File: src/rtl/mod_reduce_3m_pkg.sv
// Shared residue-channel constants and helpers: default modulus, derived
// multiples of the modulus, and the stage-2 result selector encoding.
package mod_reduce_3m_pkg;

   localparam int unsigned RES_MODULUS   = 262139;
   localparam int unsigned RES_IN_WIDTH  = 20;
   localparam int unsigned RES_OUT_WIDTH = 18;

   localparam logic [RES_IN_WIDTH:0] M1 = (RES_IN_WIDTH + 1)'(RES_MODULUS);
   localparam logic [RES_IN_WIDTH:0] M2 = (RES_IN_WIDTH + 1)'(2 * RES_MODULUS);
   localparam logic [RES_IN_WIDTH:0] M3 = (RES_IN_WIDTH + 1)'(3 * RES_MODULUS);

   typedef enum logic [1:0] {
      SEL_D0,
      SEL_D1,
      SEL_D2,
      SEL_ERR
   } sel_e;

   // True when 3*modulus-1 fits the input sum and the modulus fits a residue.
   function automatic bit cfg_ok(input longint modulus, input int unsigned in_w,
                                 input int unsigned res_w);
      return (modulus >= 2) &&
             ((3 * modulus - 1) < (longint'(1) << in_w)) &&
             (modulus < (longint'(1) << res_w));
   endfunction

   localparam bit DEFAULT_CFG_OK = cfg_ok(longint'(RES_MODULUS), RES_IN_WIDTH, RES_OUT_WIDTH);

   function automatic sel_e pick_sel(input logic ge1, input logic ge2, input logic ge3);
      if (ge3)      return SEL_ERR;
      else if (ge2) return SEL_D2;
      else if (ge1) return SEL_D1;
      else          return SEL_D0;
   endfunction

endpackage

File: src/rtl/mod_reduce_3m_if.sv
// Valid/ready bus between the 3-input adder, the reducer and the downstream channel.
interface mod_reduce_3m_if
   import mod_reduce_3m_pkg::*;
#(
   parameter int unsigned IN_WIDTH  = RES_IN_WIDTH,
   parameter int unsigned RES_WIDTH = RES_OUT_WIDTH
);

   logic                 in_valid;
   logic                 in_ready;
   logic [IN_WIDTH-1:0]  in_sum;
   logic                 out_valid;
   logic                 out_ready;
   logic [RES_WIDTH-1:0] out_res;
   logic                 out_err;
   logic                 err_sticky;

   modport master (
      output in_valid,
      output in_sum,
      output out_ready,
      input  in_ready,
      input  out_valid,
      input  out_res,
      input  out_err,
      input  err_sticky
   );

   modport slave (
      input  in_valid,
      input  in_sum,
      input  out_ready,
      output in_ready,
      output out_valid,
      output out_res,
      output out_err,
      output err_sticky
   );

endinterface

File: src/rtl/mod_reduce_3m_pipe_ctl_2stage.sv
// Valid/advance control for a two-stage pipeline; empty stages always accept,
// so bubbles collapse while the output is stalled.
module pipe_ctl_2stage (
   input  logic clk,
   input  logic reset,
   input  logic in_valid,
   input  logic out_ready,
   output logic in_ready,
   output logic adv1,
   output logic adv2,
   output logic s1_valid,
   output logic s2_valid
);

   always_comb begin
      adv2     = !s2_valid || out_ready;
      adv1     = !s1_valid || adv2;
      in_ready = adv1;
   end

   always_ff @(posedge clk) begin
      if (reset) begin
         s1_valid <= 1'b0;
         s2_valid <= 1'b0;
      end else begin
         if (adv2) s2_valid <= s1_valid;
         if (adv1) s1_valid <= in_valid;
      end
   end

endmodule

File: src/rtl/mod_reduce_3m.sv
// Two-stage reducer: stage 1 precomputes sum, sum-M, sum-2M and range flags;
// stage 2 selects the canonical residue or flags an out-of-range sum.
module mod_reduce_3m
   import mod_reduce_3m_pkg::*;
#(
   parameter int unsigned MODULUS   = RES_MODULUS,
   parameter int unsigned IN_WIDTH  = RES_IN_WIDTH,
   parameter int unsigned RES_WIDTH = RES_OUT_WIDTH
) (
   input logic           clk,
   input logic           reset,
   mod_reduce_3m_if.slave bus
);

   localparam logic [IN_WIDTH:0] K1 = (IN_WIDTH + 1)'(MODULUS);
   localparam logic [IN_WIDTH:0] K2 = (IN_WIDTH + 1)'(2 * MODULUS);
   localparam logic [IN_WIDTH:0] K3 = (IN_WIDTH + 1)'(3 * MODULUS);

   if (!cfg_ok(longint'(MODULUS), IN_WIDTH, RES_WIDTH)) begin : g_cfg_bad
      $error("mod_reduce_3m: MODULUS does not fit IN_WIDTH/RES_WIDTH");
   end

   logic adv1, adv2, s1_valid, s2_valid;

   pipe_ctl_2stage u_ctl (
      .clk       (clk),
      .reset     (reset),
      .in_valid  (bus.in_valid),
      .out_ready (bus.out_ready),
      .in_ready  (bus.in_ready),
      .adv1      (adv1),
      .adv2      (adv2),
      .s1_valid  (s1_valid),
      .s2_valid  (s2_valid)
   );

   logic [IN_WIDTH:0] sum_ext, sub1, sub2;
   logic              ge1, ge2, ge3;

   always_comb begin
      sum_ext = {1'b0, bus.in_sum};
      sub1    = sum_ext - K1;
      sub2    = sum_ext - K2;
      ge1     = sum_ext >= K1;
      ge2     = sum_ext >= K2;
      ge3     = sum_ext >= K3;
   end

   logic [IN_WIDTH-1:0] d0_q;
   logic [IN_WIDTH:0]   d1_q, d2_q;
   logic                ge1_q, ge2_q, ge3_q;

   always_ff @(posedge clk) begin
      if (reset) begin
         d0_q  <= '0;
         d1_q  <= '0;
         d2_q  <= '0;
         ge1_q <= 1'b0;
         ge2_q <= 1'b0;
         ge3_q <= 1'b0;
      end else if (adv1) begin
         d0_q  <= bus.in_sum;
         d1_q  <= sub1;
         d2_q  <= sub2;
         ge1_q <= ge1;
         ge2_q <= ge2;
         ge3_q <= ge3;
      end
   end

   // Upper bits are zero whenever the corresponding candidate is selected.
   logic unused_hi;
   assign unused_hi = ^{d0_q[IN_WIDTH-1:RES_WIDTH], d1_q[IN_WIDTH:RES_WIDTH],
                        d2_q[IN_WIDTH:RES_WIDTH]};

   sel_e                 sel;
   logic [RES_WIDTH-1:0] res_nxt;
   logic                 err_nxt;

   always_comb begin
      sel     = pick_sel(ge1_q, ge2_q, ge3_q);
      res_nxt = '0;
      err_nxt = 1'b0;
      unique case (sel)
         SEL_ERR: err_nxt = 1'b1;
         SEL_D2:  res_nxt = d2_q[RES_WIDTH-1:0];
         SEL_D1:  res_nxt = d1_q[RES_WIDTH-1:0];
         SEL_D0:  res_nxt = d0_q[RES_WIDTH-1:0];
         default: res_nxt = '0;
      endcase
   end

   logic [RES_WIDTH-1:0] res_q;
   logic                 err_q, sticky_q;

   always_ff @(posedge clk) begin
      if (reset) begin
         res_q    <= '0;
         err_q    <= 1'b0;
         sticky_q <= 1'b0;
      end else begin
         if (adv2) begin
            res_q <= res_nxt;
            err_q <= err_nxt;
         end
         if (s2_valid && bus.out_ready && err_q) sticky_q <= 1'b1;
      end
   end

   always_comb begin
      bus.out_valid  = s2_valid;
      bus.out_res    = res_q;
      bus.out_err    = err_q;
      bus.err_sticky = sticky_q;
   end

endmodule

File: src/flat_wrapper.sv
// flat-port wrapper written by rule: the top's interface ports become plain ports
module mod_reduce_3m_flat import mod_reduce_3m_pkg::*;
#(
   parameter int unsigned MODULUS   = RES_MODULUS,
   parameter int unsigned IN_WIDTH  = RES_IN_WIDTH,
   parameter int unsigned RES_WIDTH = RES_OUT_WIDTH
)
  (clk, reset, bus_in_valid, bus_in_sum, bus_out_ready, bus_in_ready, bus_out_valid, bus_out_res, bus_out_err, bus_err_sticky);
  mod_reduce_3m_if #(.IN_WIDTH(IN_WIDTH), .RES_WIDTH(RES_WIDTH)) bus_i ();
  input logic clk;
  input logic reset;
  input wire logic [$bits(bus_i.in_valid)-1:0] bus_in_valid;
  input wire logic [$bits(bus_i.in_sum)-1:0] bus_in_sum;
  input wire logic [$bits(bus_i.out_ready)-1:0] bus_out_ready;
  output wire logic [$bits(bus_i.in_ready)-1:0] bus_in_ready;
  output wire logic [$bits(bus_i.out_valid)-1:0] bus_out_valid;
  output wire logic [$bits(bus_i.out_res)-1:0] bus_out_res;
  output wire logic [$bits(bus_i.out_err)-1:0] bus_out_err;
  output wire logic [$bits(bus_i.err_sticky)-1:0] bus_err_sticky;
  assign bus_i.in_valid = bus_in_valid;
  assign bus_i.in_sum = bus_in_sum;
  assign bus_i.out_ready = bus_out_ready;
  assign bus_in_ready = bus_i.in_ready;
  assign bus_out_valid = bus_i.out_valid;
  assign bus_out_res = bus_i.out_res;
  assign bus_out_err = bus_i.out_err;
  assign bus_err_sticky = bus_i.err_sticky;
  mod_reduce_3m #(.MODULUS(MODULUS), .IN_WIDTH(IN_WIDTH), .RES_WIDTH(RES_WIDTH)) u_core (.clk(clk), .reset(reset), .bus(bus_i));
endmodule
File: config.mk
export PLATFORM = asap7
export DESIGN_NAME = mod_reduce_3m_flat
export DESIGN_NICKNAME = d
export VERILOG_FILES = /design/src/rtl/mod_reduce_3m_pkg.sv /design/src/rtl/mod_reduce_3m_if.sv /design/src/rtl/mod_reduce_3m_pipe_ctl_2stage.sv /design/src/rtl/mod_reduce_3m.sv /design/src/flat_wrapper.sv
export SDC_FILE = /design/constraint.sdc
export NUM_CORES = 1
export LEC_CHECK = 0
export ABC_AREA = 0
export BUFFER_PORTS_ARGS = -buffer_cell BUFx4_ASAP7_75t_R
export CORE_ASPECT_RATIO = 1.2
export CORE_MARGIN = 2.5
export CORE_UTILIZATION = 40
export CORNER = BC
export CTS_BUF_LIST = BUFx8_ASAP7_75t_R
export CTS_CLUSTER_SIZE = 12
export DETAILED_ROUTE_END_ITERATION = 16
export HOLD_SLACK_MARGIN = 6.0
export PLACE_DENSITY_LB_ADDON = 0.2
export SKIP_CTS_REPAIR_TIMING = 1
export SYNTH_ARGS = -nofsm -noshare
export SYNTH_HDL_FRONTEND = slang
export SYNTH_SLANG_ARGS = --single-unit
File: constraint.sdc
# times in ps, capacitances in fF
create_clock -name clk -period 500 [get_ports clk]
set_clock_uncertainty 20 [all_clocks]
set_input_delay 75 -clock clk [delete_from_list [all_inputs] [get_ports clk]]
set_output_delay 75 -clock clk [all_outputs]
set_load 1 [all_outputs]
# Word-level counts from Yosys, hierarchy flattened
# Index checks and enable logic that the tools add are counted.
# word_totals
out_inout_bits	22
input_bits	24
regBits	79
wordCells	31
# op_classes
add_sub_neg	2
n_mux	5
n_reduce_logical	7
n_eq_ne	3
order_cmp	3
# ops
operator	n
case mux 18 bit (3 select lines)	1
subtractor 18 bit, second input constant	2
greater-or-equal comparator 20 x 18 -> 1 bit, second input constant	1
greater-or-equal comparator 20 x 19 -> 1 bit, second input constant	1
greater-or-equal comparator 20 bit, second input constant	1
equality test 2 bit, second input constant	2
two-way mux 2 bit	2
equality test 2 x 1 -> 1 bit, second input constant	1
logical AND 1 bit	2
logical NOT 1 bit	2
logical NOT 2 bit	1
logical OR 1 bit	2
two-way mux 1 bit	2

# Depth between registers and ports, before layout
# Gate-level depths: netlist of the first run.
# logic_depth
word_depth	5
mapped_depth	6
depth_no_buf	5

# Cells and area by module
# From an unflattened synthesis of the first run, not the netlist that was laid out.
# unflattened
hier_cells	441
hier_area_um2	60.201
# modules_own_cells
module	seq_area_each_um2	n_inst	area_each_um2	cells_per_inst
mod_reduce_3m	22.162	1	58.991	431
pipe_ctl_2stage	0.583	1	1.210	10

# Worst setup path after synthesis of the first run
# OpenSTA, ideal clock, no wires.
# synth_path
path_kind	input to output
from	in bus_out_ready
to	out bus_in_ready
required_time_ps	405.0
arrival_time_ps	154.5
n_path_buf	2
path_stages	4
slack_ps	250.5
path_cell_list	NOR3x2 > INVx3 > BUFx2 > BUFx3
# synth_between
elab_chain_cells	2
# synth_lines
item	line	text
start, declared	flat_wrapper.sv:14	input wire logic [$bits(bus_i.out_ready)-1:0] bus_out_ready;
logical OR 1 bit	mod_reduce_3m_pipe_ctl_2stage.sv:16	adv2 = !s2_valid || out_ready;
logical OR 1 bit	mod_reduce_3m_pipe_ctl_2stage.sv:17	adv1 = !s1_valid || adv2;
end, declared	flat_wrapper.sv:15	output wire logic [$bits(bus_i.in_ready)-1:0] bus_in_ready;
# Every way passes these cells.

# Final worst setup path of the first run
# layout_path
from	reg u_core.u_ctl.s2_valid
to	out bus_in_ready
# layout_between
elab_chain_cells	3
# layout_lines
item	line	text
start, declared	mod_reduce_3m_pipe_ctl_2stage.sv:12	output logic s2_valid
start signal, assigned	mod_reduce_3m_pipe_ctl_2stage.sv:26	if (adv2) s2_valid <= s1_valid;
logical NOT 1 bit	mod_reduce_3m_pipe_ctl_2stage.sv:16	
logical OR 1 bit	mod_reduce_3m_pipe_ctl_2stage.sv:16	
logical OR 1 bit	mod_reduce_3m_pipe_ctl_2stage.sv:17	
# Every way passes these cells.

==> flow_summary.json, run 1 <==
{
  "rsz0062_at_grt": "false",
  "power_frac_clock_pct": 35.1,
  "fin_crit_ps": 299,
  "syn-num-nets": 433,
  "fin_util_pct": 45.7,
  "synth_top_cell_area_share_pct": 38.7,
  "criticalPathCategory": "reg2out",
  "cts_sinks": 78,
  "critPathCaptureType": "output pin",
  "clk_pin_slew_worst_paths_ps": 11,
  "fp.coreArea_um2": 143,
  "dr.pass1.iters": 4,
  "multiInputGateArea_um2": 31.5,
  "seq_area_um2": 22.7,
  "die_area_um2": 294,
  "power_switching_uw": 134,
  "syn_inst": 409,
  "worstPathMaxFanout": 42,
  "async_flop_share_pct": 0,
  "vias": 3809,
  "reg2reg_from": "u_core.u_ctl.s2_valid$_SDFFE_PP0P_",
  "drt_iter0_drc": 95,
  "h-tree-depth": 3,
  "synth-simple-area-share_pct": 15.2,
  "synth-main-ff-cell": "DFFHQNx1",
  "grt_overflow": 0,
  "cts_buffers": 9,
  "grt_max_degree": 72,
  "gp_congestion": 0.523,
  "arrival_ps": 204,
  "cts_tree": "done",
  "syn_area_um2": 58.8,
  "dpl.hpwl_um": 792,
  "max-cap-violations": 0,
  "syn_avg_cell_area_um2": 0.144,
  "synth_seq_area_share_pct": 38.7,
  "ys_top_cells_by_area": "DFFHQNx1, XNOR2x2, AOI221x1, AOI21x1, AO21x1",
  "drv_slew": 0,
  "dr_wl_m4_um": 102,
  "outcome": "complete, no violations",
  "wire_per_inst_um": 2.35,
  "boundaryPins": 46,
  "hold_start": "u_core.d0_q[14]$_SDFFE_PP0P_",
  "yosysMostFrequentCell": "DFFHQNx1",
  "synth_common_cells": "DFFHQNx1, AO21x1, INVx1",
  "worstSetupStartpointType": "flip-flop",
  "synth_comb_area_leader": "compound AO/OA/AOI/OAI gates",
  "cts_root_buf": "BUFx8",
  "cts_buffer_depth": 2,
  "wl_m3_um": 572,
  "fmax_mhz": 3340,
  "synth_compound_area_share_pct": 31.0,
  "grt_pass1_vias": 3491,
  "worstMarginPinSlew_ps": 215,
  "critPathLaunch": "u_core.u_ctl.s2_valid$_SDFFE_PP0P_",
  "setup_violations": 0,
  "fillers": 728,
  "hp-class": "reg2reg",
  "drive_gt1_share_pct": 39.3,
  "layout_worst_path_cycle_share_pct": 59.8,
  "crit_required_ps": 405,
  "final_antenna_net_count": 0,
  "synth_xor_area_share_pct": 7.37,
  "clk_latency_ps": 40,
  "antenna_cells": 0,
  "initial_core_util_pct": 41.2,
  "drc": 0,
  "ys_warn_count": 1,
  "grt_use_total_pct": 5.04,
  "syn2layout_area_growth_pct": 11.1,
  "nets": 452,
  "slew_headroom_pct": 32.8,
  "port_buffers": 45,
  "power.static_leakage_uw": 0.0382,
  "switching_share_pct": 24.7,
  "ir_drop_uv": 3220,
  "drt-m2-wl_um": 525,
  "synth_fa_ha_area_share_pct": 0,
  "grt_pass1_wl_um": 1910,
  "ys_types": 32,
  "dieHeight_um": 18.3,
  "seqPwrFrac_pct": 48.3,
  "row_count": 48,
  "yosys.area.top_type": "DFFHQNx1",
  "p_per_area_nw_per_um2": 8330,
  "hold_viol": 0,
  "tns_ps": 0,
  "p_int_uw": 410,
  "pwr-share-comb_pct": 16.6,
  "wl_um": 1250,
  "ys_ff_latch": 78,
  "die-width_um": 16.1,
  "via_per_inst": 7.20
}
==> metrics by stage <==
| stage | hold WS (ps) | cells | setup WS, ps | instance area, um^2 | power (uW) |
|---|---|---|---|---|---|
| 6_report | 20.8 | 529 | 201 | 65.3 | 544 |
| 5_1_grt | 22.4 | 529 | 192 | 65.3 | 558 |
| 4_1_cts | 21.3 | 529 | 200 | 65.3 | 547 |
| 3_5_place_dp | 20.9 | 513 | 203 | 63.0 | 359 |
| 3_3_place_gp | 20.0 | 513 | 204 | 63.0 | 359 |
| 2_1_floorplan | 18.7 | 409 | 250 | 58.8 | 338 |
==> layout by cell type, fill, tap and decap left out <==
cell type  synthesis  layout
DFFHQNx1          78      78
BUFx4              0      45
INVx1             28      32
AO21x1            32      32
AOI21x1           27      27
OA21x2            26      26
NAND2x1           25      25
XNOR2x2           22      22
OA211x2           20      20
OA22x2            17      17
AOI221x1          17      17
AND3x1            17      17
BUFx8              0      12
AND4x1            10      10
NOR2x1             8       8
AND5x1             8       8
AND2x2             7       7
OR2x2              5       5
AOI211x1           5       5
XOR2x2             5       5
AND4x2             4       4
NAND3x1            2       2
NOR3x2             1       1
INVx3              1       1
OA33x2             1       1
AND5x2             1       1
AO21x2             1       1
OR4x1              1       1
OR3x1              1       1
OA31x2             1       1
BUFx3              6       1
==> state kept, by name, summed over array words and instances, names as in the netlist <==
register               cells
u_core.u_ctl.s1_valid      1
u_core.d0_q               17
u_core.ge1_q               1
u_core.bus.out_err         1
u_core.d1_q               18
u_core.ge2_q               1
u_core.u_ctl.s2_valid      1
u_core.bus.err_sticky      1
u_core.bus.out_res        18
u_core.d2_q               18
u_core.ge3_q               1
==> logic make-up after synthesis <==
kind of cell           Yosys count
AO/OA/AOI/OAI                  147
AND/OR/NAND/NOR                 90
flip-flops                      78
buffers and inverters           67
XOR/XNOR                        27
==> path summary, 6_finish.rpt <==
| kind | endpoint | slack [ps] | cells past startpoint |
|---|---|---|---|
| setup / recovery | bus_in_ready | 201 | 3 |
| hold / removal | u_core.d0_q[14]$_SDFFE_PP0P_ | 21 | 1 |
| setup reg to reg | u_core.d1_q[17]$_SDFFE_PP0P_ | 253 | 3 |
| hold reg to reg | u_core.d0_q[14]$_SDFFE_PP0P_ | 21 | 1 |
==> power groups by stage <==
stage | clock [uW] | sequential [uW] | combinational, uW
CTS | 193 | 263 | 90.8
detailed placement | 0 | 269 | 90.6
floorplan | 0 | 268 | 70.3
finish | 191 | 263 | 90.3
global placement | 0 | 269 | 90.0
global route | 200 | 263 | 94.4
==> worst max-delay path, cell delays in order, from the launching register on <==
cell      delay, ps
DFFHQNx1         54
NOR3x2           16
INVx3            46
BUFx4            37
==> routing by layer <==
| layer | part of all wire, % | global-route usage (%) |
|---|---|---|
| M2 | 42 | 11.3 |
| M3 | 46 | 9.45 |
| M4 | 8.2 | 1.99 |
| M5 | 3.6 | 1.87 |
| M6 | 0 | 0 |
| M7 | 0 | 0 |
==> cell type report <==
type,count,share of cell area [%]
Timing Repair Buffer,46,7.17
Sequential cell,78,34.8
Clock inverter,4,0.268
Tap cell,96,4.29
Clock buffer,12,3.22
Inverter,29,1.99
Multi-Input combinational cell,264,48.2
(Power assumes the default switching activity.)
==> run 2, diff against run 1 <==
Clock period 500 ps to 290 ps, I/O delays scaled along.
==> flow_summary.json, run 2 (synthesis results as in run 1) <==
{
  "vias": 3878,
  "cts_buffers": 9,
  "seq_area_um2": 22.7,
  "grt_use_total_pct": 5.11,
  "multiInputGateArea_um2": 31.5,
  "ir_drop_uv": 4220,
  "nets": 456,
  "worstPathMaxFanout": 23,
  "rsz0062_at_grt": "false",
  "worstMarginPinSlew_ps": 142,
  "criticalPathCategory": "reg2out",
  "die_area_um2": 294,
  "via_per_inst": 7.32,
  "fmax_mhz": 4170,
  "h-tree-depth": 3,
  "dr.pass1.iters": 3,
  "wire_per_inst_um": 2.37,
  "port_buffers": 45,
  "critPathCaptureType": "output pin",
  "path_buf_inv": 2,
  "slew_headroom_pct": 55.6,
  "rr_worst_depth": 5,
  "cp-endpoint": "bus_in_ready",
  "cp.depth": 3,
  "cts_root_buf": "BUFx8",
  "most-common-layout-cells": "DFFHQNx1, BUFx4, AO21x1",
  "worstSetupStartpointType": "flip-flop",
  "die-width_um": 16.1,
  "syn2layout_area_growth_pct": 11.2,
  "max-cap-violations": 0,
  "cts_sinks": 78,
  "boundaryPins": 46,
  "grt_pass1_vias": 3468,
  "drive_gt1_share_pct": 40.1,
  "cts_tree": "done",
  "reg2reg_from": "u_core.u_ctl.s2_valid$_SDFFE_PP0P_",
  "wl_um": 1260,
  "initial_core_util_pct": 41.2,
  "critPathLaunch": "u_core.u_ctl.s2_valid$_SDFFE_PP0P_",
  "setup_violations": 0,
  "layout_worst_path_cycle_share_pct": 82.7,
  "tns_ps": 0,
  "cpPeakStageDelay_ps": 56,
  "drv_slew": 0,
  "row_count": 48,
  "layout_commonest_cell": "DFFHQNx1",
  "fp.coreArea_um2": 143,
  "power.static_leakage_uw": 0.0384,
  "fin_area_um2": 65.3,
  "arrival_ps": 176,
  "grt_overflow": 0,
  "cts_buffer_depth": 2,
  "fin_crit_ps": 240,
  "dpl.hpwl_um": 813,
  "clk_latency_ps": 41,
  "r2r_slack_ps": 89,
  "hp-class": "in2reg",
  "final_antenna_net_count": 0,
  "clk_pin_slew_worst_paths_ps": 14,
  "fillers": 702,
  "dp.cells": 516,
  "final_cells": 530,
  "path_cells": "NOR3x2, INVx3, BUFx4",
  "placed_area_um2": 63.3,
  "crit_family": "flip-flops",
  "crit_slowest_cell": "DFFHQNx1",
  "gp_congestion": 0.527,
  "r2r_end": "u_core.d2_q[15]$_SDFFE_PP0P_",
  "grt_max_degree": 72,
  "grt_pass1_wl_um": 1950,
  "hold_viol": 0,
  "drt_iter0_drc": 70,
  "dieHeight_um": 18.3,
  "drc": 0,
  "antenna_cells": 0,
  "p_per_area_nw_per_um2": 13900,
  "crit_required_ps": 227,
  "outcome": "complete, no violations"
}
[run 2: power breakdown]
| group | switching (uW) | internal, uW |
|---|---|---|
| clock | 141 | 159 |
| sequential | 18.2 | 434 |
| combinational | 73.2 | 83.6 |
| total | 233 | 677 |
[run 2: per-layer routing]
layer / share of wire (%) / vias to the layer above / track usage (%) / routed length [um]
M1: - / 1510 / - / -
M2: 44 / 2191 / 12.2 / 550
M3: 44 / 145 / 8.98 / 552
M4: 8.3 / 32 / 2.11 / 104
M5: 3.7 / 0 / 1.74 / 47
M6: 0 / 0 / 0 / 0
M7: 0 / - / 0 / 0
[run 2: per-stage QoR]
| stage | setup slack [ps] | hold slack (ps) | total power [uW] | utilization (%) |
|---|---|---|---|---|
| 6_report | 50.2 | 9.57 | 909 | 45.8 |
| 3_5_place_dp | 58.1 | 20.1 | 620 | 44.4 |
| 2_1_floorplan | 88.4 | 18.7 | 582 | - |
| 4_1_cts | 51.0 | 2.66 | 913 | 45.7 |
| 5_1_grt | 43.7 | 8.91 | 935 | 45.8 |
| 3_3_place_gp | 60.8 | 20.3 | 619 | 44.4 |
[run 2: layout make-up]
type / instances / share of cell area (%)
Multi-Input combinational cell: 264 / 48.2
Sequential cell: 78 / 34.8
Timing Repair Buffer: 50 / 7.77
Tap cell: 96 / 4.28
Clock buffer: 10 / 2.68
Inverter: 29 / 1.99
Clock inverter: 3 / 0.268
[run 2: worst reg2reg max path: stages, from the launching register on]
cell and delay (ps):
DFFHQNx1 56, NOR3x2 18, INVx3 26, BUFx3 38, AND4x1 30, AOI211x1 9
[run 2: worst min path at each step]
stage | slack, ps | endpoint | from | cells after the start
after floorplan | 19 | u_core.d0_q[14]$_SDFFE_PP0P_ | u_core.d0_q[14]$_SDFFE_PP0P_ | 1
after global placement | 20 | u_core.d0_q[14]$_SDFFE_PP0P_ | u_core.d0_q[14]$_SDFFE_PP0P_ | 1
after detailed placement | 20 | u_core.d0_q[15]$_SDFFE_PP0P_ | u_core.d0_q[15]$_SDFFE_PP0P_ | 1
final | 10 | u_core.d2_q[0]$_SDFFE_PP0P_ | bus_in_sum[0] | 3
after global routing | 9 | u_core.bus.out_res[0]$_SDFFE_PP0P_ | bus_out_ready | 3
after CTS | 3 | u_core.u_ctl.s1_valid$_SDFFE_PP0P_ | bus_in_valid | 2
==> run 3, diff against run 2 <==
Settings changed: ABC_AREA 0 to 1.
Clock period 290 ps to 225 ps, I/O delays scaled along.
==> flow_summary.json, run 3 <==
{
  "outcome": "complete, no violations",
  "arrival_ps": 163,
  "crit_slowest_cell": "DFFHQNx1",
  "power.static_leakage_uw": 0.0444,
  "worstSetupStartpointType": "flip-flop",
  "h-tree-depth": 3,
  "grt_overflow": 0,
  "fmax_mhz": 4610,
  "ys_types": 31,
  "path_cells": "NOR2x2, NAND2x2, BUFx10, BUFx4",
  "fin_area_um2": 74.3,
  "cts_root_buf": "BUFx8",
  "row_count": 50,
  "layout_worst_path_cycle_share_pct": 96.4,
  "drc": 0,
  "max-cap-violations": 0,
  "wire_per_inst_um": 2.10,
  "yosysMostFrequentCell": "DFFHQNx1",
  "cts_tree": "done",
  "worstPathMaxFanout": 26,
  "r2r_end": "u_core.d2_q[17]$_SDFFE_PP0P_",
  "syn_inst": 513,
  "r2r_slack_ps": 28,
  "pwr-share-comb_pct": 19.6,
  "p_per_area_nw_per_um2": 16700,
  "synth_comb_area_leader": "compound AO/OA/AOI/OAI gates",
  "ir_drop_uv": 3660,
  "drv_slew": 0,
  "synth_fa_ha_area_share_pct": 0,
  "hold_viol": 0,
  "slew_headroom_pct": 78.2,
  "via_per_inst": 6.52,
  "grt_pass1_vias": 4349,
  "worstMarginPinSlew_ps": 69.6,
  "hp-class": "in2reg",
  "nets": 605,
  "criticalPathCategory": "reg2out",
  "clk_latency_ps": 42,
  "power_switching_uw": 352,
  "dieHeight_um": 18.8,
  "antenna_cells": 0,
  "synth_compound_area_share_pct": 32.0,
  "hold_start": "bus_in_sum[17]",
  "min_path_cells": 4,
  "crit_required_ps": 171,
  "grt_pass1_wl_um": 2240,
  "synth_xor_area_share_pct": 2.04,
  "initial_core_util_pct": 41.2,
  "ys_warn_count": 1,
  "drt_iter0_drc": 68,
  "switching_share_pct": 28.3,
  "dr.pass1.iters": 4,
  "dpl.hpwl_um": 1080,
  "rr_worst_depth": 7,
  "grt_max_degree": 34,
  "setup_violations": 0,
  "critPathCaptureType": "output pin",
  "hold_slack_ps": 7.99,
  "vias": 4474,
  "fin_crit_ps": 217,
  "placed_area_um2": 70.5,
  "rsz0062_at_grt": "false",
  "ys_ff_latch": 78,
  "grt_use_total_pct": 5.75,
  "cts_sinks": 78,
  "reg2reg_from": "u_core.u_ctl.s2_valid$_SDFFE_PP0P_",
  "boundaryPins": 46,
  "ys_top_cells_by_area": "DFFHQNx1, AOI21x1, NAND2x1, OA21x2, AO21x1",
  "power_frac_clock_pct": 33.8,
  "synth-simple-area-share_pct": 20.6,
  "syn_avg_cell_area_um2": 0.124,
  "min_to": "u_core.d1_q[17]$_SDFFE_PP0P_",
  "tns_ps": 0,
  "drive_gt1_share_pct": 34.5,
  "synth_top_cell_area_share_pct": 35.7,
  "clk_pin_slew_worst_paths_ps": 13,
  "die_area_um2": 311,
  "gp_congestion": 0.555,
  "seqPwrFrac_pct": 46.5,
  "power_uw": 1240,
  "final_antenna_net_count": 0,
  "syn_area_um2": 63.6,
  "synth_common_cells": "DFFHQNx1, INVx1, AOI21x1",
  "most-common-layout-cells": "DFFHQNx1, INVx1, AOI21x1",
  "die-width_um": 16.5,
  "yosys.area.top_type": "DFFHQNx1",
  "syn-num-nets": 537,
  "cts_buffer_depth": 2,
  "synth-main-ff-cell": "DFFHQNx1",
  "fp.coreArea_um2": 155,
  "cpPeakStageDelay_ps": 45,
  "port_buffers": 45,
  "syn2layout_area_growth_pct": 16.7,
  "wl_um": 1440,
  "layout_commonest_cell": "DFFHQNx1",
  "p_int_uw": 892,
  "synth_seq_area_share_pct": 35.7,
  "cts_buffers": 9,
  "async_flop_share_pct": 0
}
-- run 3: cell count changes after synthesis, sizes merged, moves of 10 or more --
cell    before  now
AND4        14    0
AOI221      17    0
AND3        17    6
OA21        26   36
XNOR2       22    1
BUF         38   27
NAND2       25   51
NOR2         8   39
AOI21       27   60
INV         29   80
-- run 3: how the worst max path moves through the flow --
stage / endpoint / startpoint / slack (ps)
finish: bus_in_ready / u_core.u_ctl.s2_valid$_SDFFE_PP0P_ / 8
global route: bus_in_ready / u_core.u_ctl.s2_valid$_SDFFE_PP0P_ / 2
detailed placement: u_core.d1_q[17]$_SDFFE_PP0P_ / bus_out_ready / 23
floorplan: u_core.d2_q[8]$_SDFFE_PP0P_ / u_core.u_ctl.s1_valid$_SDFFE_PP0P_ / 32
CTS: bus_in_ready / u_core.u_ctl.s2_valid$_SDFFE_PP0P_ / 3
global placement: u_core.d2_q[11]$_SDFFE_PP0P_ / bus_out_ready / 24
-- run 3: area by class of cell --
type / instances / area [um^2]
Fill cell: 847 / 80.3
Multi-Input combinational cell: 328 / 34.8
Sequential cell: 78 / 22.7
Timing Repair Buffer: 84 / 8.06
Inverter: 80 / 3.57
Tap cell: 100 / 2.92
Clock buffer: 10 / 1.75
Clock inverter: 6 / 0.452
-- run 3: cells by family (layout without fill, tap and decap cells) --
kind of cell,after synthesis,in the layout
buffers and inverters,107,180
AOI/OAI and AO/OA,183,183
and+or+nand+nor,137,137
DFF,78,78
xor gates and xnor gates,8,8
-- run 3: power groups by stage --
stage               Combinational (uW)  Clock (uW)  Sequential, uW
floorplan                          176           0             591
global placement                   236           0             594
detailed placement                 237           0             594
CTS                                238         426             579
global route                       257         443             580
finish                             244         421             579
-- run 3: worst max-delay path, delay by kind of cell (launching register included) --
kind,cells,cell delay (ps)
buffers and inverters,2,46
flip-flops,1,45
AND/OR/NAND/NOR,2,29
-- run 3: metal layers --
| metal | wire length, um | GRT usage, % | vias up |
|---|---|---|---|
| M7 | 0 | 0 | - |
| M6 | 0 | 0 | 0 |
| M5 | 35 | 1.62 | 0 |
| M4 | 114 | 2.30 | 34 |
| M3 | 720 | 11.5 | 156 |
| M2 | 569 | 12.5 | 2455 |
| M1 | - | - | 1829 |
-- run 3: metrics by stage --
| stage | cells | util [%] | worst slack, ps |
|---|---|---|---|
| floorplan | 513 | - | 32.2 |
| global placement | 650 | 45.6 | 24.4 |
| detailed placement | 650 | 45.6 | 23.1 |
| CTS | 666 | 47.1 | 2.76 |
| global route | 686 | 48.0 | 2.16 |
| finish | 686 | 48.0 | 8.19 |
